### config.mk
export PLATFORM = ihp-sg13g2
export DESIGN_NAME = pipe_hazard_ctrl_flat
export DESIGN_NICKNAME = d
export VERILOG_FILES = /design/src/rtl/pipe_hazard_ctrl_pkg.sv /design/src/rtl/pipe_hazard_ctrl_if.sv /design/src/rtl/pipe_hazard_ctrl_sat_counter.sv /design/src/rtl/pipe_hazard_ctrl.sv /design/src/flat_wrapper.sv
export SDC_FILE = /design/constraint.sdc
export NUM_CORES = 1
export LEC_CHECK = 0
export ABC_CLOCK_PERIOD_IN_PS = 1400
export BUFFER_PORTS_ARGS = -buffer_cell sg13g2_buf_4
export CORE_MARGIN = 24
export CORE_UTILIZATION = 35
export DETAILED_ROUTE_END_ITERATION = 12
export GPL_ROUTABILITY_DRIVEN = 0
export MAX_ROUTING_LAYER = Metal4
export PLACE_DENSITY = 0.68
export SYNTH_ARGS = -nofsm -noshare
export SYNTH_HDL_FRONTEND = slang
export SYNTH_SLANG_ARGS = --single-unit
### constraint.sdc
create_clock -name clk -period 1.4 [get_ports clk]
set_input_delay 0.14 -clock clk [delete_from_list [all_inputs] [get_ports clk]]
set_output_delay 0.14 -clock clk [all_outputs]
set_load 0.05 [all_outputs]
### src/rtl/pipe_hazard_ctrl_pkg.sv
// Shared pipeline package: FSM state encoding, flush-counter width and the
// default flush depth used by the decode stage and the hazard controller.
package pipe_hazard_ctrl_pkg;

    localparam int STATE_W             = 2;
    localparam int FCNT_W              = 3;   // covers FLUSH_DEPTH up to 7
    localparam int FLUSH_DEPTH_DEFAULT = 2;

    typedef enum logic [STATE_W-1:0] {
        ST_RUN      = 2'd0,
        ST_FLUSH    = 2'd1,
        ST_MEM_WAIT = 2'd2,
        ST_RSVD     = 2'd3
    } state_e;

endpackage

### src/rtl/pipe_hazard_ctrl_if.sv
// Hazard-control bundle between the pipeline datapath (master) and the
// hazard controller (slave).
//   master drives: decode sources, EX load/destination, redirect, mem_busy,
//                  counter clear
//   slave drives : PC / IF/ID / ID/EX controls, state, performance counters
interface pipe_hazard_ctrl_if
    import pipe_hazard_ctrl_pkg::*;
#(
    parameter int REG_ADDR_WIDTH = 5,
    parameter int CNT_WIDTH      = 16
);
    logic [REG_ADDR_WIDTH-1:0] id_read_address1;
    logic [REG_ADDR_WIDTH-1:0] id_read_address2;
    logic                      id_uses_rs2;
    logic                      ex_mem_rd_en;
    logic [REG_ADDR_WIDTH-1:0] ex_reg_wr_addr;
    logic                      ex_redirect;
    logic                      mem_busy;
    logic                      cnt_clr;

    logic                      pc_wr_en;
    logic                      if_id_wr_en;
    logic                      if_id_flush;
    logic                      id_ex_hold;
    logic                      id_ex_bubble;
    logic [STATE_W-1:0]        state_out;
    logic [CNT_WIDTH-1:0]      stall_cnt;
    logic [CNT_WIDTH-1:0]      flush_cnt;

    modport master (
        output id_read_address1, id_read_address2, id_uses_rs2, ex_mem_rd_en,
               ex_reg_wr_addr, ex_redirect, mem_busy, cnt_clr,
        input  pc_wr_en, if_id_wr_en, if_id_flush, id_ex_hold, id_ex_bubble,
               state_out, stall_cnt, flush_cnt
    );

    modport slave (
        input  id_read_address1, id_read_address2, id_uses_rs2, ex_mem_rd_en,
               ex_reg_wr_addr, ex_redirect, mem_busy, cnt_clr,
        output pc_wr_en, if_id_wr_en, if_id_flush, id_ex_hold, id_ex_bubble,
               state_out, stall_cnt, flush_cnt
    );

endinterface

### src/rtl/pipe_hazard_ctrl_sat_counter.sv
// Saturating up-counter with synchronous clear.
//   clk, rst_n : clock, async active-low reset
//   inc        : count this cycle (held at all-ones once reached)
//   clr        : synchronous clear, wins over inc
//   count      : current value
module sat_counter #(
    parameter int CNT_WIDTH = 16
) (
    input  logic                 clk,
    input  logic                 rst_n,
    input  logic                 inc,
    input  logic                 clr,
    output logic [CNT_WIDTH-1:0] count
);

    logic [CNT_WIDTH-1:0] count_q, count_d;

    always_comb begin
        count_d = count_q;
        if (clr) begin
            count_d = '0;
        end else if (inc && (count_q != '1)) begin
            count_d = count_q + CNT_WIDTH'(1);
        end
    end

    always_ff @(posedge clk or negedge rst_n) begin
        if (!rst_n) begin
            count_q <= '0;
        end else begin
            count_q <= count_d;
        end
    end

    assign count = count_q;

endmodule

### src/rtl/pipe_hazard_ctrl.sv
// Pipeline hazard controller: load-use stall, redirect flush with a
// configurable bubble train, and memory-wait freeze, plus stall/flush
// performance counters.
//   clk, rst_n : clock, async active-low reset
//   hz         : hazard bundle (slave side), see pipe_hazard_ctrl_if
// Controls are combinational from the current state and inputs; the state,
// the return state, the flush down-counter and the counters are registered.
module pipe_hazard_ctrl
    import pipe_hazard_ctrl_pkg::*;
#(
    parameter int REG_ADDR_WIDTH = 5,
    parameter int FLUSH_DEPTH    = FLUSH_DEPTH_DEFAULT,
    parameter int CNT_WIDTH      = 16
) (
    input  logic               clk,
    input  logic               rst_n,
    pipe_hazard_ctrl_if.slave  hz
);

    localparam logic [FCNT_W-1:0] FLUSH_LOAD = FCNT_W'(FLUSH_DEPTH - 1);

    state_e              state_q, state_d;
    state_e              ret_q, ret_d;
    logic [FCNT_W-1:0]   fcnt_q, fcnt_d;

    logic [REG_ADDR_WIDTH-1:0] ex_rd, id_rs1, id_rs2;
    logic lu;
    logic redirect_acc;
    logic pc_wr_en, if_id_wr_en, if_id_flush, id_ex_hold, id_ex_bubble;
    logic [CNT_WIDTH-1:0] stall_cnt, flush_cnt;

    assign ex_rd  = hz.ex_reg_wr_addr;
    assign id_rs1 = hz.id_read_address1;
    assign id_rs2 = hz.id_read_address2;

    // Register zero is hard-wired, so a load targeting it never creates a hazard.
    assign lu = hz.ex_mem_rd_en && (ex_rd != '0) &&
                ((ex_rd == id_rs1) || (hz.id_uses_rs2 && (ex_rd == id_rs2)));

    always_comb begin
        // NOTE: every output gets a default first so no path leaves it
        // unassigned, which would otherwise infer a latch.
        state_d      = state_q;
        ret_d        = ret_q;
        fcnt_d       = fcnt_q;
        pc_wr_en     = 1'b1;
        if_id_wr_en  = 1'b1;
        if_id_flush  = 1'b0;
        id_ex_hold   = 1'b0;
        id_ex_bubble = 1'b0;
        redirect_acc = 1'b0;

        // In reset the defaults above (plain RUN) are forced, ignoring inputs.
        if (rst_n) begin
            case (state_q)
                ST_RUN, ST_FLUSH: begin
                    if (hz.mem_busy) begin
                        // Freeze the front end; fcnt is left untouched so an
                        // interrupted flush resumes where it stopped.
                        pc_wr_en    = 1'b0;
                        if_id_wr_en = 1'b0;
                        id_ex_hold  = 1'b1;
                        ret_d       = state_q;
                        state_d     = ST_MEM_WAIT;
                    end else if (state_q == ST_FLUSH) begin
                        // Redirect and load-use are don't-cares while bubbling.
                        id_ex_bubble = 1'b1;
                        if (fcnt_q <= FCNT_W'(1)) begin
                            fcnt_d  = '0;
                            state_d = ST_RUN;
                        end else begin
                            fcnt_d = fcnt_q - FCNT_W'(1);
                        end
                    end else if (hz.ex_redirect) begin
                        if_id_wr_en  = 1'b0;
                        if_id_flush  = 1'b1;
                        id_ex_bubble = 1'b1;
                        redirect_acc = 1'b1;
                        fcnt_d       = FLUSH_LOAD;
                        state_d      = (FLUSH_DEPTH > 1) ? ST_FLUSH : ST_RUN;
                    end else if (lu) begin
                        pc_wr_en     = 1'b0;
                        if_id_wr_en  = 1'b0;
                        id_ex_bubble = 1'b1;
                    end
                end
                ST_MEM_WAIT: begin
                    // Outputs stay frozen through the exit cycle too.
                    pc_wr_en    = 1'b0;
                    if_id_wr_en = 1'b0;
                    id_ex_hold  = 1'b1;
                    if (!hz.mem_busy) begin
                        state_d = ret_q;
                    end
                end
                default: state_d = ST_RUN;
            endcase
        end
    end

    always_ff @(posedge clk or negedge rst_n) begin
        if (!rst_n) begin
            state_q <= ST_RUN;
            ret_q   <= ST_RUN;
            fcnt_q  <= '0;
        end else begin
            // NOTE: non-blocking updates so every register samples the
            // pre-edge values, independent of statement order.
            state_q <= state_d;
            ret_q   <= ret_d;
            fcnt_q  <= fcnt_d;
        end
    end

    sat_counter #(.CNT_WIDTH(CNT_WIDTH)) u_stall_cnt (
        .clk   (clk),
        .rst_n (rst_n),
        .inc   (~pc_wr_en),
        .clr   (hz.cnt_clr),
        .count (stall_cnt)
    );

    sat_counter #(.CNT_WIDTH(CNT_WIDTH)) u_flush_cnt (
        .clk   (clk),
        .rst_n (rst_n),
        .inc   (redirect_acc),
        .clr   (hz.cnt_clr),
        .count (flush_cnt)
    );

    assign hz.pc_wr_en     = pc_wr_en;
    assign hz.if_id_wr_en  = if_id_wr_en;
    assign hz.if_id_flush  = if_id_flush;
    assign hz.id_ex_hold   = id_ex_hold;
    assign hz.id_ex_bubble = id_ex_bubble;
    assign hz.state_out    = state_q;
    assign hz.stall_cnt    = stall_cnt;
    assign hz.flush_cnt    = flush_cnt;

endmodule

### src/flat_wrapper.sv
// flat-port wrapper written by rule: the top's interface ports become plain ports
module pipe_hazard_ctrl_flat import pipe_hazard_ctrl_pkg::*;
#(
    parameter int REG_ADDR_WIDTH = 5,
    parameter int FLUSH_DEPTH    = FLUSH_DEPTH_DEFAULT,
    parameter int CNT_WIDTH      = 16
)
  (clk, rst_n, hz_id_read_address1, hz_id_read_address2, hz_id_uses_rs2, hz_ex_mem_rd_en, hz_ex_reg_wr_addr, hz_ex_redirect, hz_mem_busy, hz_cnt_clr, hz_pc_wr_en, hz_if_id_wr_en, hz_if_id_flush, hz_id_ex_hold, hz_id_ex_bubble, hz_state_out, hz_stall_cnt, hz_flush_cnt);
  pipe_hazard_ctrl_if #(.REG_ADDR_WIDTH(REG_ADDR_WIDTH), .CNT_WIDTH(CNT_WIDTH)) hz_i ();
  input  logic clk;
  input  logic rst_n;
  input wire logic [$bits(hz_i.id_read_address1)-1:0] hz_id_read_address1;
  input wire logic [$bits(hz_i.id_read_address2)-1:0] hz_id_read_address2;
  input wire logic [$bits(hz_i.id_uses_rs2)-1:0] hz_id_uses_rs2;
  input wire logic [$bits(hz_i.ex_mem_rd_en)-1:0] hz_ex_mem_rd_en;
  input wire logic [$bits(hz_i.ex_reg_wr_addr)-1:0] hz_ex_reg_wr_addr;
  input wire logic [$bits(hz_i.ex_redirect)-1:0] hz_ex_redirect;
  input wire logic [$bits(hz_i.mem_busy)-1:0] hz_mem_busy;
  input wire logic [$bits(hz_i.cnt_clr)-1:0] hz_cnt_clr;
  output wire logic [$bits(hz_i.pc_wr_en)-1:0] hz_pc_wr_en;
  output wire logic [$bits(hz_i.if_id_wr_en)-1:0] hz_if_id_wr_en;
  output wire logic [$bits(hz_i.if_id_flush)-1:0] hz_if_id_flush;
  output wire logic [$bits(hz_i.id_ex_hold)-1:0] hz_id_ex_hold;
  output wire logic [$bits(hz_i.id_ex_bubble)-1:0] hz_id_ex_bubble;
  output wire logic [$bits(hz_i.state_out)-1:0] hz_state_out;
  output wire logic [$bits(hz_i.stall_cnt)-1:0] hz_stall_cnt;
  output wire logic [$bits(hz_i.flush_cnt)-1:0] hz_flush_cnt;
  assign hz_i.id_read_address1 = hz_id_read_address1;
  assign hz_i.id_read_address2 = hz_id_read_address2;
  assign hz_i.id_uses_rs2 = hz_id_uses_rs2;
  assign hz_i.ex_mem_rd_en = hz_ex_mem_rd_en;
  assign hz_i.ex_reg_wr_addr = hz_ex_reg_wr_addr;
  assign hz_i.ex_redirect = hz_ex_redirect;
  assign hz_i.mem_busy = hz_mem_busy;
  assign hz_i.cnt_clr = hz_cnt_clr;
  assign hz_pc_wr_en = hz_i.pc_wr_en;
  assign hz_if_id_wr_en = hz_i.if_id_wr_en;
  assign hz_if_id_flush = hz_i.if_id_flush;
  assign hz_id_ex_hold = hz_i.id_ex_hold;
  assign hz_id_ex_bubble = hz_i.id_ex_bubble;
  assign hz_state_out = hz_i.state_out;
  assign hz_stall_cnt = hz_i.stall_cnt;
  assign hz_flush_cnt = hz_i.flush_cnt;
  pipe_hazard_ctrl #(.REG_ADDR_WIDTH(REG_ADDR_WIDTH), .FLUSH_DEPTH(FLUSH_DEPTH), .CNT_WIDTH(CNT_WIDTH)) u_core (.clk(clk), .rst_n(rst_n), .hz(hz_i));
endmodule
* Word level (Yosys, flattened, before mapping)
Cells that the tools add are included.
Storage, ports and cells: bits in registers 39, input port bits 22, output and inout port bits 39, word-level logic and storage cells 72
Cells by class: add/sub/neg operators 3, magnitude comparators 1, eq/ne operators 8, muxes and demuxes 38, bitwise operators 2, reductions and logical operators 15
Operator list (count):
- 2-to-1 mux 16 bit | 4
- adder 16 x 1 -> 16 bit (second input constant) | 2
- != test 16 bit (second input constant) | 2
- 2-to-1 mux 1 bit | 22
- equality test 5 bit | 2
- 2-to-1 mux 2 bit | 5
- 2-to-1 mux 3 bit | 3
- one-hot mux 1 bit (2 select lines) | 3
- nonzero test 2 bit | 3
- logical AND 1 bit | 5
- nonzero test 5 bit | 1
- != test 4 x 3 -> 1 bit (second input constant) | 1
- != test 4 bit (second input constant) | 1
- one-hot mux 2 bit (2 select lines) | 1
- AND reduction 4 bit | 1
- less-or-equal comparator 3 x 1 -> 1 bit (second input constant) | 1
- AND reduction 3 bit | 1
- subtractor 3 x 1 -> 3 bit (second input constant) | 1
- equality test 2 x 1 -> 1 bit (second input constant) | 1
- equality test 2 bit (second input constant) | 1
- zero test 2 bit | 1
- NOT 1 bit | 2
- AND reduction 2 bit | 1
- OR reduction 2 bit | 1
- logical OR 1 bit | 1

* Depth between registers and ports, before layout
Gate-level depths: netlist (run 1).
depth after elaboration 14, gate-level depth with buffers 8, depth with buffers taken out 6

* Modules after synthesis
Synthesis (run 1) repeated with hierarchy kept, for this count alone.
Second synthesis, totals: cell total of the unflattened synthesis 249, area, all modules 3946.2 um^2
By module, submodules not included:
- sat_counter | times used 2, cells each 89, area each 1466.0 um^2, sequential area each 783.8 um^2
- pipe_hazard_ctrl | times used 1, cells each 71, area each 1014.1 um^2, sequential area each 342.9 um^2

* Worst setup path after synthesis (run 1)
OpenSTA, ideal clock, no wires.
path type register to register, start reg u_core.state_q[1] (netlist: u_core.hz.state_out[1]), end reg u_core.u_stall_cnt.count_q[1] (netlist: u_core.u_stall_cnt.count[1]), library setup time 0.122 ns, arrival time 1.466 ns, required time 1.278 ns, setup slack -0.188 ns, stages on the path, launching flop included 8, path buffers 1, cells stage by stage dfrbpq_1 -> nand2b_1 -> a21oi_1 -> nand2_1 -> o21ai_1 -> buf_2 -> and2_1 -> mux2_1
On the way: longest elaborated chain between the ends 8
Ends and longest elaborated chain:
- start, declared | RTL line pipe_hazard_ctrl.sv:22 | state_e state_q, state_d;
- start signal, assigned | RTL line pipe_hazard_ctrl.sv:109 | state_q <= state_d;
- equality test 2 x 1 -> 1 bit | RTL line pipe_hazard_ctrl.sv:55, pipe_hazard_ctrl.sv:65
- 2-to-1 mux 1 bit | RTL line pipe_hazard_ctrl.sv:65 | end else if (state_q == ST_FLUSH) begin
- 2-to-1 mux 1 bit | RTL line pipe_hazard_ctrl.sv:57 | if (hz.mem_busy) begin
- one-hot mux 1 bit (2 select lines) * | RTL line pipe_hazard_ctrl.sv:55 | case (state_q)
- 2-to-1 mux 1 bit * | RTL line pipe_hazard_ctrl.sv:54 | if (rst_n) begin
- NOT 1 bit * | RTL line pipe_hazard_ctrl.sv:118 | .inc (~pc_wr_en),
- logical AND 1 bit * | RTL line pipe_hazard_ctrl_sat_counter.sv:22 | end else if (inc && (count_q != '1)) begin
- nonzero test 2 bit (no source line) *
- end signal, assigned | RTL line pipe_hazard_ctrl_sat_counter.sv:31 | count_q <= count_d;
- end, declared | RTL line pipe_hazard_ctrl_sat_counter.sv:16 | logic [CNT_WIDTH-1:0] count_q, count_d;
Every way passes the cells marked *; elsewhere a longest branch is shown, timed or not. A chain may end at the register's enable or synchronous reset.

* Worst setup path after layout (run 1)
start reg u_core.u_stall_cnt.count_q[2] (netlist: u_core.u_stall_cnt.count[2]), end reg u_core.u_stall_cnt.count_q[10] (netlist: u_core.u_stall_cnt.count[10])
On the way: longest elaborated chain between the ends 3
Ends and longest elaborated chain (RTL line):
- adder 16 x 1 -> 16 bit or != test 16 bit (tied branches) | pipe_hazard_ctrl_sat_counter.sv:23, pipe_hazard_ctrl_sat_counter.sv:22
- 2-to-1 mux 16 bit or logical AND 1 bit (tied branches) | pipe_hazard_ctrl_sat_counter.sv:22
- 2-to-1 mux 16 bit or nonzero test 2 bit (tied branches)
Parallel ways exist; a longest one is shown, timed or not. The select of a mux whose other input is x is not followed.

==> results of run 1 <==
per-layer routing:
layer   up-vias  routed length, µm  GRT usage
Metal2      879               4640      0.129
Metal1     1109                  -          -
Metal4        0                127    0.00171
Metal3       20               3840     0.0765
Metal5        -                  0          -
path summary, 6_finish.rpt:
path | from | endpoint | slack (ns) | cells after the start
setup / recovery | u_core.u_stall_cnt.count[2]$_DFFE_PN0P_ | u_core.u_stall_cnt.count[10]$_DFFE_PN0P_ | 0.08 | 7
hold / removal | hz_cnt_clr | u_core.u_flush_cnt.count[11]$_DFFE_PN0P_ | 0.07 | 2
setup reg to reg | u_core.u_stall_cnt.count[2]$_DFFE_PN0P_ | u_core.u_stall_cnt.count[10]$_DFFE_PN0P_ | 0.08 | 7
hold reg to reg | u_core.ret_q[1]$_DFFE_PN0P_ | u_core.ret_q[1]$_DFFE_PN0P_ | 0.28 | 1
max in group asynchronous | rst_n | u_core.u_flush_cnt.count[4]$_DFFE_PN0P_ | 0.32 | 5
min in group asynchronous | rst_n | u_core.u_stall_cnt.count[10]$_DFFE_PN0P_ | 0.33 | 2
worst max-delay path: stages, from the launching register on:
cell and delay, ns:
sg13g2_dfrbpq_2 0.22, sg13g2_and4_1 0.17, sg13g2_and4_2 0.18, sg13g2_nand4_1 0.12
sg13g2_o21ai_1 0.15, sg13g2_buf_4 0.16, sg13g2_nand3_1 0.10, sg13g2_a21oi_1 0.10
cell usage after synthesis, types with 3 or more instances:
library cell	n	area share
sg13g2_nand4_1	8	0.022
sg13g2_inv_1	18	0.024
sg13g2_nand2_1	15	0.027
sg13g2_xnor2_1	5	0.018
sg13g2_nor4_1	3	0.0081
sg13g2_and2_1	14	0.031
sg13g2_xor2_1	18	0.065
sg13g2_buf_1	6	0.011
sg13g2_and4_1	9	0.032
sg13g2_a21oi_1	17	0.038
sg13g2_nand2b_1	3	0.0067
sg13g2_a21o_1	8	0.025
sg13g2_nor2b_1	6	0.013
sg13g2_mux2_1	5	0.022
sg13g2_o21ai_1	11	0.025
sg13g2_nor3_1	10	0.022
sg13g2_nand3_1	18	0.040
sg13g2_dfrbpq_1	39	0.47
sg13g2_nor2_1	27	0.048
through the flow:
step                hold WS [ns]  cell area, µm²  instances   util
floorplan                  0.237            4070        255      -
global placement           0.267            5080        334  0.463
detailed placement         0.268            5080        334  0.463
CTS                       0.0652            5260        350  0.479
global route              0.0527            5320        355  0.484
finish                    0.0671            5320        355  0.484
logic make-up after synthesis:
| kind of cell | count (synthesis) | synth area share |
|---|---|---|
| DFF | 39 | 0.472 |
| buffers and inverters | 26 | 0.0394 |
| muxes | 5 | 0.0224 |
| and+or+nand+nor | 123 | 0.287 |
| AOI/OAI and AO/OA | 39 | 0.0968 |
| xor gates and xnor gates | 23 | 0.0825 |
power by group:
| part | internal, mW | switching, mW |
|---|---|---|
| Clock | 0.286 | 0.263 |
| Combinational | 0.119 | 0.154 |
| Sequential | 1.55 | 0.0189 |
| Total | 1.95 | 0.435 |
area by class of cell:
| type | instances | area (µm²) | share of cell area |
|---|---|---|---|
| clock buffer | 15 | 174 | 0.0328 |
| multi-input combinational | 190 | 1990 | 0.375 |
| inverter | 18 | 98.0 | 0.0184 |
| sequential | 39 | 1930 | 0.362 |
| clock inverter | 1 | 5.44 | 0.00102 |
| timing repair buffer | 92 | 1120 | 0.211 |
state kept, by name (all words and copies together), names as in the netlist:
signal                    cells
u_core.u_stall_cnt.count     16
u_core.fcnt_q                 3
u_core.ret_q                  2
u_core.hz.state_out           2
u_core.u_flush_cnt.count     16
repair_timing:
item                                    CTS  global route
setup buffers                             0             5
resized for setup                         0             4
hold buffers                              0             0
endpoints found under the setup margin    0            10
==> metrics.md, run 1 <==
| Metric | Value |
|---|---|
| Result of the run | `finished clean` |
| Most common cell after layout, fill and taps aside | `sg13g2_buf_4` |
| Share of synthesized area occupied by flip-flops and latches | `0.472` |
| Mapped Cells | `255` |
| Number of global-route vias before repair | `2,118` |
| Starting density of the core | `0.369` |
| Maximum number of pins on one net before global-route repair | `9` |
| Worst-skew pair later-pin latency | `0.23 ns` |
| Launching element type of the critical path | `register` |
| Tap cells | `0` |
| Count of synthesis-stage warnings from yosys | `1` |
| Data arrival at the endpoint of the critical path | `1.42 ns` |
| Total via count in the routed design | `2,008` |
| Number of sinks handled by clock tree synthesis | `39` |
| Number of library cell types mapped by synthesis | `29` |
| Wire per inst | `24.2 µm` |
| Number of H-tree branching levels | `3` |
| Number of rows in the core area | `27` |
| Flops & latches, synth | `39` |
| Standby leakage power | `382 nW` |
| Post-layout total power | `2.39 mW` |
| Commonest cells after routing, fill and taps aside | `71 x sg13g2_buf_4, 34 x sg13g2_buf_1, 31 x sg13g2_dfrbpq_1` |
| Worst clock skew | `0.00504 ns` |
| Setup WS post-layout | `0.0815 ns` |
| Iteration-0 DRC Markers | `108` |
| Filler instances | `660` |
| Critical Setup Path Class | `register to register` |
| Post-Syn Nets | `277` |
| Number of endpoints with negative hold slack in the final report | `0` |
| Max-slew headroom at the worst pin | `0.895` |
| Synthesized cell area | `4050 µm²` |
| Total wire length | `8.61 mm` |
| Share of final-layout standard cells stronger than drive strength 1 | `0.254` |
| Total DRC errors in the routed layout | `0` |
| Area growth from synthesis to layout | `31.3%` |
| Avg Cell Area, Syn | `15.9 µm²` |
| Iteration count of the initial detailed-routing pass | `4` |
| Setup TNS after final layout | `0 ns` |
| Final-report max-slew violation count | `0` |
| Maximum fanout along the worst path | `8` |
| Area of the placeable core | `11,000 µm²` |
| Dominant synthesized flop cell | `sg13g2_dfrbpq_1` |
| First-pass GRT wire length | `13.6 mm` |
| Routed via count divided by cell count | `5.66` |
| CTS Root Buffer Type | `sg13g2_buf_4` |
| Bufs on Longest Clock Path | `2` |
| Power density of the placed cells | `449 nW/µm²` |
| Worst-margin pin slew | `0.263 ns` |
| Total of endpoints with negative setup slack in the final report | `0` |
| Element type at the critical path end | `register` |
| Die outline height | `156 µm` |
| Diodes inserted | `0` |
| Post-DP HPWL | `6.99 mm` |
| Number of max-fanout violations in the final report | `0` |
| Detail Route Antenna Nets | `0` |
| TritonCTS clock tree | `done` |
| Part of the cycle the worst path needs | `0.942` |
| All-layer global routing usage | `0.0698` |
| Number of violations of the max-capacitance limit | `0` |
| RSZ-0062 raised after global routing | `no` |
| Gr ovfl total | `0` |
| Number of buffers created by CTS | `9` |
| Max IR drop VDD | `4420 µV` |
| NumNets Final | `372` |
| Worst EP required | `1.50 ns` |
| Antenna violations before repair | `0` |
| Die footprint | `24,200 µm²` |
| Clock slew seen by the registers of the worst setup and hold paths | `0.04 ns` |
| Die outline width | `156 µm` |
| Post-route minimum period | `1.32 ns` |
| Setup slack at placement | `0.0267 ns` |
| Class of the tightest hold or removal check | `primary input to register` |
| Port Buffer Count | `60` |
| Achievable clock frequency | `758 MHz` |
| Number of primary I/O pins | `61` |
No activity file was read; power rests on OpenSTA's default activity.
==> run 2: changes to the inputs <==
--- a/config.mk
+++ b/config.mk
@@ -8,11 +8,11 @@
 export ABC_CLOCK_PERIOD_IN_PS = 1400
 export BUFFER_PORTS_ARGS = -buffer_cell sg13g2_buf_4
 export CORE_MARGIN = 24
-export CORE_UTILIZATION = 35
+export CORE_UTILIZATION = 28
 export DETAILED_ROUTE_END_ITERATION = 12
 export GPL_ROUTABILITY_DRIVEN = 0
 export MAX_ROUTING_LAYER = Metal4
-export PLACE_DENSITY = 0.68
+export PLACE_DENSITY = 0.59
 export SYNTH_ARGS = -nofsm -noshare
 export SYNTH_HDL_FRONTEND = slang
 export SYNTH_SLANG_ARGS = --single-unit
==> run 2 against run 1 <==
Utilization down 11 points. Flip-flop and latch count unchanged. Power up 0.37%. Critical path depth unchanged. Global-route usage down 1.0 points. Routed wire length up 1.4%. Sequential share of layout area up 0.25 points. Combinational power up 1%. Clock skew up 0.0016 ns. Hold slack worse by 0.0016 ns. Count of clock-buffer cells in the layout unchanged. Register-to-register slack about the same. Highest routed layer unchanged.
==> metrics.md, run 2 (synthesis results as in run 1) <==
| Metric | Value |
|---|---|
| Result of the run | `finished clean` |
| Setup TNS after final layout | `0 ns (unchanged)` |
| Number of violations of the max-capacitance limit | `0 (unchanged)` |
| Wire per inst | `24.8 µm (+2.3%)` |
| Power dissipated by switching net loads | `0.442 mW (+1.6%)` |
| Most common cell after layout, fill and taps aside | `sg13g2_buf_4` |
| Setup slack at placement | `0.0447 ns (+0.0180 ns)` |
| Class of the tightest hold or removal check | `primary input to register` |
| Worst-skew pair later-pin latency | `0.23 ns (about the same)` |
| Beginning of the worst hold path | `hz_cnt_clr` |
| Max-slew headroom at the worst pin | `0.899 (+0.00366)` |
| Post-DP HPWL | `7.12 mm (+1.8%)` |
| All-layer global routing usage | `0.0597 (-0.0100)` |
| Maximum number of pins on one net before global-route repair | `9 (unchanged)` |
| Number of buffers created by CTS | `9 (unchanged)` |
| Final-report max-slew violation count | `0 (unchanged)` |
| Post-route minimum period | `1.31 ns (-0.00369 ns)` |
| CTS Root Buffer Type | `sg13g2_buf_4` |
| Share of power burned in the clock network | `0.231 (about the same)` |
| Standby leakage power | `574 nW (+50%)` |
| RSZ-0062 raised after global routing | `no` |
| Launch point of the worst reg-to-reg path | `u_core.u_flush_cnt.count[0]$_DFFE_PN0P_` |
| Bufs on Longest Clock Path | `2 (unchanged)` |
| Max IR drop VDD | `6910 µV (+56%)` |
| Diodes inserted | `0 (unchanged)` |
| Final design area excluding fillers | `5280 µm² (-0.68%)` |
| Iteration-0 DRC Markers | `70 (-35%)` |
| Area of the placeable core | `14,100 µm² (+28%)` |
| TritonCTS clock tree | `done` |
| Die footprint | `28,300 µm² (+17%)` |
| Number of primary I/O pins | `61 (unchanged)` |
| Maximum fanout along the worst path | `6 (-2)` |
| Filler instances | `922 (+40%)` |
| Detail Route Antenna Nets | `0 (unchanged)` |
| Die outline height | `168 µm (+8.2%)` |
| NumNets Final | `369 (-0.81%)` |
| Combinational Power Share | `0.115 (about the same)` |
| Total via count in the routed design | `1,975 (-1.6%)` |
| Critical Setup Path Class | `register to register` |
| Worst-margin pin slew | `0.254 ns (-0.00917 ns)` |
| First-pass GRT wire length | `13.9 mm (+2.8%)` |
| Number of endpoints with negative hold slack in the final report | `0 (unchanged)` |
| Share of final-layout standard cells stronger than drive strength 1 | `0.259 (+0.00500)` |
| Starting density of the core | `0.288 (-0.0810)` |
| Gr ovfl total | `0 (unchanged)` |
| Launching element type of the critical path | `register` |
| Tap cells | `0 (unchanged)` |
| Share of total power in sequential cells | `0.653 (-0.003)` |
| Setup WS post-layout | `0.0852 ns (+0.00369 ns)` |
| Number of max-fanout violations in the final report | `0 (unchanged)` |
| Element type at the critical path end | `register` |
| Total wire length | `8.73 mm (+1.4%)` |
| Reg2reg path depth | `7 (unchanged)` |
| Die outline width | `168 µm (+8.2%)` |
| Achievable clock frequency | `761 MHz (+0.28%)` |
| Port Buffer Count | `60 (unchanged)` |
| Antenna violations before repair | `0 (unchanged)` |
| Area post-placement | `5090 µm² (+0.14%)` |
| Power density of the placed cells | `454 nW/µm² (+1.1%)` |
| Area growth from synthesis to layout | `30.4%` |
| Total DRC errors in the routed layout | `0 (unchanged)` |
| Number of global-route vias before repair | `2,134 (+0.76%)` |
| Core Util, Final | `0.375 (-0.109)` |
| Worst EP required | `1.50 ns (about the same)` |
| Worst clock skew | `0.00659 ns (+0.00156 ns)` |
| Clock slew seen by the registers of the worst setup and hold paths | `0.04 ns (about the same)` |
| Routed via count divided by cell count | `5.61 (-0.81%)` |
| Sw frac | `0.185 (+0.00224)` |
| Number of sinks handled by clock tree synthesis | `39 (unchanged)` |
| Total of endpoints with negative setup slack in the final report | `0 (unchanged)` |
| Part of the cycle the worst path needs | `0.939 (-0.00264)` |
| Iteration count of the initial detailed-routing pass | `4 (unchanged)` |
| Data arrival at the endpoint of the critical path | `1.42 ns (about the same)` |
| Power Internal | `1.95 mW (about the same)` |
| Hold buffers post-CTS | `0 (unchanged)` |
| Number of rows in the core area | `31 (+15%)` |
| Worst hold path cell count | `2 (unchanged)` |
| Launch point of the worst path | `u_core.u_flush_cnt.count[0]$_DFFE_PN0P_` |
| Number of H-tree branching levels | `3 (unchanged)` |
| Commonest cells after routing, fill and taps aside | `69 x sg13g2_buf_4, 31 x sg13g2_dfrbpq_1, 29 x sg13g2_buf_1` |
==> run 2: worst max-delay path, stage by stage, from the launching register on <==
cell and delay, ns:
sg13g2_dfrbpq_2 0.22, sg13g2_and4_2 0.21, sg13g2_nand4_1 0.12, sg13g2_buf_1 0.15
sg13g2_nor4_2 0.23, sg13g2_nand2_2 0.09, sg13g2_xor2_1 0.10, sg13g2_nor2_1 0.06
==> run 2: repair_timing <==
item,CTS,global route
endpoints found under the setup margin,0,8
setup buffers,0,1
gates resized for setup,0,2
==> run 2: cell type report <==
| type | count | area, µm² | area share |
|---|---|---|---|
| multi-input cells | 190 | 1980 | 0.376 |
| flip-flops and latches | 39 | 1930 | 0.365 |
| repair buffers | 89 | 1090 | 0.207 |
| clock buffers | 15 | 174 | 0.0330 |
| inverters | 18 | 98.0 | 0.0186 |
| clock inverters | 1 | 5.44 | 0.00103 |
==> run 2: final timing paths <==
| kind | endpoint | slack (ns) |
|---|---|---|
| worst max register to register | u_core.u_flush_cnt.count[12]$_DFFE_PN0P_ | 0.09 |
| worst min-delay path | u_core.u_stall_cnt.count[12]$_DFFE_PN0P_ | 0.07 |
| worst min register to register | u_core.fcnt_q[2]$_DFFE_PN0P_ | 0.29 |
| worst max-delay path | u_core.u_flush_cnt.count[12]$_DFFE_PN0P_ | 0.09 |
| max in group asynchronous | u_core.u_stall_cnt.count[2]$_DFFE_PN0P_ | 0.41 |
| min in group asynchronous | u_core.u_flush_cnt.count[13]$_DFFE_PN0P_ | 0.25 |
==> run 2: power by group through the flow <==
stage	combinational (mW)	clock, mW	sequential [mW]
2_1_floorplan	0.124	0	1.61
3_3_place_gp	0.278	0	1.59
3_5_place_dp	0.280	0	1.59
4_1_cts	0.281	0.572	1.57
5_1_grt	0.304	0.614	1.57
6_report	0.276	0.555	1.57
==> run 2: layer usage <==
metal   vias to the layer above  routed length [µm]  track usage
Metal4                        0                  27            0
Metal2                      867                5090        0.113
Metal5                        -                   0            -
Metal1                     1097                   -            -
Metal3                       11                3610       0.0651
==> run 2: stage by stage <==
step / power (mW) / hold WS [ns] / std cells
6_report: 2.40 / 0.0655 / 352
5_1_grt: 2.49 / 0.0479 / 352
4_1_cts: 2.42 / 0.0561 / 351
3_5_place_dp: 1.87 / 0.276 / 335
3_3_place_gp: 1.86 / 0.269 / 335
2_1_floorplan: 1.73 / 0.237 / 255
==> run 3: changes to the inputs <==
--- a/config.mk
+++ b/config.mk
@@ -6,13 +6,14 @@
 export NUM_CORES = 1
 export LEC_CHECK = 0
 export ABC_CLOCK_PERIOD_IN_PS = 1400
-export BUFFER_PORTS_ARGS = -buffer_cell sg13g2_buf_4
 export CORE_MARGIN = 24
 export CORE_UTILIZATION = 28
 export DETAILED_ROUTE_END_ITERATION = 12
+export DONT_BUFFER_PORTS = 1
 export GPL_ROUTABILITY_DRIVEN = 0
 export MAX_ROUTING_LAYER = Metal4
-export PLACE_DENSITY = 0.59
+export PLACE_DENSITY = 0.54
+export SETUP_SLACK_MARGIN = 0.3
 export SYNTH_ARGS = -nofsm -noshare
 export SYNTH_HDL_FRONTEND = slang
 export SYNTH_SLANG_ARGS = --single-unit
==> run 3 against run 2 <==
The flow now finishes with violations (hold timing). Flip-flop and latch count stayed put. Worst setup slack better by 0.054 ns. First-iteration DRC count is 49% higher. Final area is 0.45% lower. Via count is 5.3% higher. Combinational power is 7% lower. Sequential share of layout area is 0.82 points higher. Cell count is 4.3% higher. Power is 1.3% lower. Non-clock buffer count is 17 higher. Hold slack worse by 0.10 ns. Utilization is 0.17 points lower. Critical path type unchanged.
==> metrics.md, run 3 (synthesis results as in run 1) <==
| Metric | Value |
|---|---|
| Result of the run | `finished with violations` |
| Violations in the final reports | `hold timing` |
| Total wire length | `9.71 mm (+11%)` |
| RSZ-0062 raised after global routing | `yes` |
| Worst-skew pair later-pin latency | `0.23 ns (about the same)` |
| Commonest cells after routing, fill and taps aside | `85 x sg13g2_buf_1, 27 x sg13g2_dfrbpq_2, 23 x sg13g2_nor2_1` |
| Final Non-Filler Cells | `367 (+4.3%)` |
| Critical Setup Path Class | `register to register` |
| Crit-path most repeated cell | `sg13g2_and4_1` |
| Number of endpoints with negative hold slack in the final report | `30 (+30)` |
| Total via count in the routed design | `2,079 (+5.3%)` |
| FF/Latch Area | `1960 µm² (+1.8%)` |
| Setup TNS after final layout | `0 ns (unchanged)` |
| First-pass GRT wire length | `14.5 mm (+4.0%)` |
| Class of the tightest hold or removal check | `primary input to register` |
| Maximum number of pins on one net before global-route repair | `46 (+37)` |
| Part of the cycle the worst path needs | `0.900 (-0.0387)` |
| CP cell instances | `and4_1, and4_1, buf_2, nand3_1, o21ai_1, buf_4, a21o_1, a21oi_1` |
| Number of primary I/O pins | `61 (unchanged)` |
| Element type at the critical path end | `register` |
| Iteration-0 DRC Markers | `104 (+49%)` |
| Antenna violations before repair | `0 (unchanged)` |
| Number of sinks handled by clock tree synthesis | `39 (unchanged)` |
| Diodes inserted | `0 (unchanged)` |
| CTS Root Buffer Type | `sg13g2_buf_4` |
| Tap cells | `0 (unchanged)` |
| Die outline height | `168 µm (unchanged)` |
| Delay of the slowest cell on the worst path | `0.19 ns (-0.04 ns)` |
| Post-route minimum period | `1.26 ns (-0.0542 ns)` |
| Filler instances | `931 (+0.98%)` |
| Area growth from synthesis to layout | `29.9%` |
| Core Util, Final | `0.374 (-0.00168)` |
| Number of violations of the max-capacitance limit | `0 (unchanged)` |
| Post-DP HPWL | `6.65 mm (-6.6%)` |
| Bufs on Longest Clock Path | `2 (unchanged)` |
| Die footprint | `28,300 µm² (unchanged)` |
| NumNets Final | `386 (+4.6%)` |
| Gr ovfl total | `0 (unchanged)` |
| Minimum hold slack | `-0.0354 ns (-0.101 ns)` |
| Data arrival at the endpoint of the critical path | `1.37 ns (-0.05 ns)` |
| Starting density of the core | `0.288 (unchanged)` |
| Clock slew seen by the registers of the worst setup and hold paths | `0.04 ns (about the same)` |
| Achievable clock frequency | `793 MHz (+4.3%)` |
| Maximum fanout along the worst path | `8 (+2)` |
| Area post-placement | `4400 µm² (-14%)` |
| Most common cell after layout, fill and taps aside | `sg13g2_buf_1` |
| Number of max-fanout violations in the final report | `0 (unchanged)` |
| Number of global-route vias before repair | `2,132 (-0.094%)` |
| Port Buffer Count | `0 (-100%)` |
| Launching element type of the critical path | `register` |
| Final design area excluding fillers | `5260 µm² (-0.45%)` |
| Share of final-layout standard cells stronger than drive strength 1 | `0.253 (-0.00512)` |
| Post-placement cell count | `294 (-12%)` |
| Multi-input combinational cell area | `2100 µm² (+5.8%)` |
| Power density of the placed cells | `450 nW/µm² (-0.86%)` |
| TritonCTS clock tree | `done` |
| Standby leakage power | `568 nW (-0.94%)` |
| Worst clock skew | `0.00703 ns (+0.000438 ns)` |
| Cell family contributing the most delay on the critical path | `simple AND/OR/NAND/NOR gates` |
| Number of H-tree branching levels | `3 (unchanged)` |
| Area of the placeable core | `14,100 µm² (unchanged)` |
| Die outline width | `168 µm (unchanged)` |
| Wire per inst | `26.4 µm (+6.7%)` |
| All-layer global routing usage | `0.0630 (+0.00322)` |
| Worst EP required | `1.51 ns (about the same)` |
| Max-slew headroom at the worst pin | `0.870 (-0.0288)` |
| Worst-margin pin slew | `0.326 ns (+0.0723 ns)` |
| Detail Route Antenna Nets | `0 (unchanged)` |
| Number of buffers and inverters on the critical path | `2 (+1)` |
| Max IR drop VDD | `6560 µV (-5.1%)` |
| Iteration count of the initial detailed-routing pass | `4 (unchanged)` |
| Routed via count divided by cell count | `5.66 (+0.96%)` |
| Number of rows in the core area | `31 (unchanged)` |
| Final-report max-slew violation count | `0 (unchanged)` |
| Number of buffers created by CTS | `9 (unchanged)` |
| Max stage delay cell, worst path | `sg13g2_dfrbpq_2` |
| Total DRC errors in the routed layout | `0 (unchanged)` |
| Total of endpoints with negative setup slack in the final report | `0 (unchanged)` |
## run 3: final timing paths
kind	from	depth (start not counted)	slack, ns	endpoint
min in group asynchronous	rst_n	0	0.01	u_core.u_flush_cnt.count[12]$_DFFE_PN0P_
min reg2reg	u_core.ret_q[1]$_DFFE_PN0P_	1	0.28	u_core.ret_q[1]$_DFFE_PN0P_
min	hz_cnt_clr	1	-0.04	u_core.u_stall_cnt.count[10]$_DFFE_PN0P_
max in group asynchronous	rst_n	1	0.94	u_core.u_flush_cnt.count[3]$_DFFE_PN0P_
max reg2reg	u_core.u_stall_cnt.count[3]$_DFFE_PN0P_	8	0.14	u_core.u_stall_cnt.count[10]$_DFFE_PN0P_
max	u_core.u_stall_cnt.count[3]$_DFFE_PN0P_	8	0.14	u_core.u_stall_cnt.count[10]$_DFFE_PN0P_
## run 3: final cells by class
| type | instances | area share |
|---|---|---|
| repair buffers | 106 | 0.176 |
| flip-flops and latches | 39 | 0.373 |
| clock inverters | 1 | 0.00104 |
| inverters | 18 | 0.0204 |
| multi-input cells | 190 | 0.399 |
| clock buffers | 13 | 0.0304 |
## run 3: report_power, final
group,internal [mW],switching (mW),total [mW]
Clock,0.270,0.266,0.537
Sequential,1.55,0.0194,1.57
Combinational,0.117,0.140,0.257
Total,1.94,0.425,2.37
## run 3: metrics by stage
| stage | hold WS, ns | worst slack [ns] | total power [mW] |
|---|---|---|---|
| 6_report | -0.0354 | 0.139 | 2.37 |
| 5_1_grt | -0.0564 | 0.0321 | 2.47 |
| 4_1_cts | -0.0343 | 0.156 | 2.37 |
| 3_5_place_dp | 0.216 | 0.0425 | 1.78 |
| 3_3_place_gp | 0.212 | 0.0866 | 1.77 |
| 2_1_floorplan | 0.237 | 0.0821 | 1.74 |
## run 3: repair_timing
| item | 4_1_cts | 5_1_grt |
|---|---|---|
| setup endpoints to repair | 36 | 38 |
| setup buffers | 39 | 19 |
| gates resized for setup | 32 | 22 |
| hold endpoints to repair | 30 | 33 |
| pin swaps | 26 | 25 |
## run 3: per-layer routing
metal   global-route usage  part of all wire  wire length [µm]
Metal3              0.0738              0.44              4230
Metal2               0.112              0.55              5350
Metal5                   -                 0                 0
Metal4                   0             0.012               120
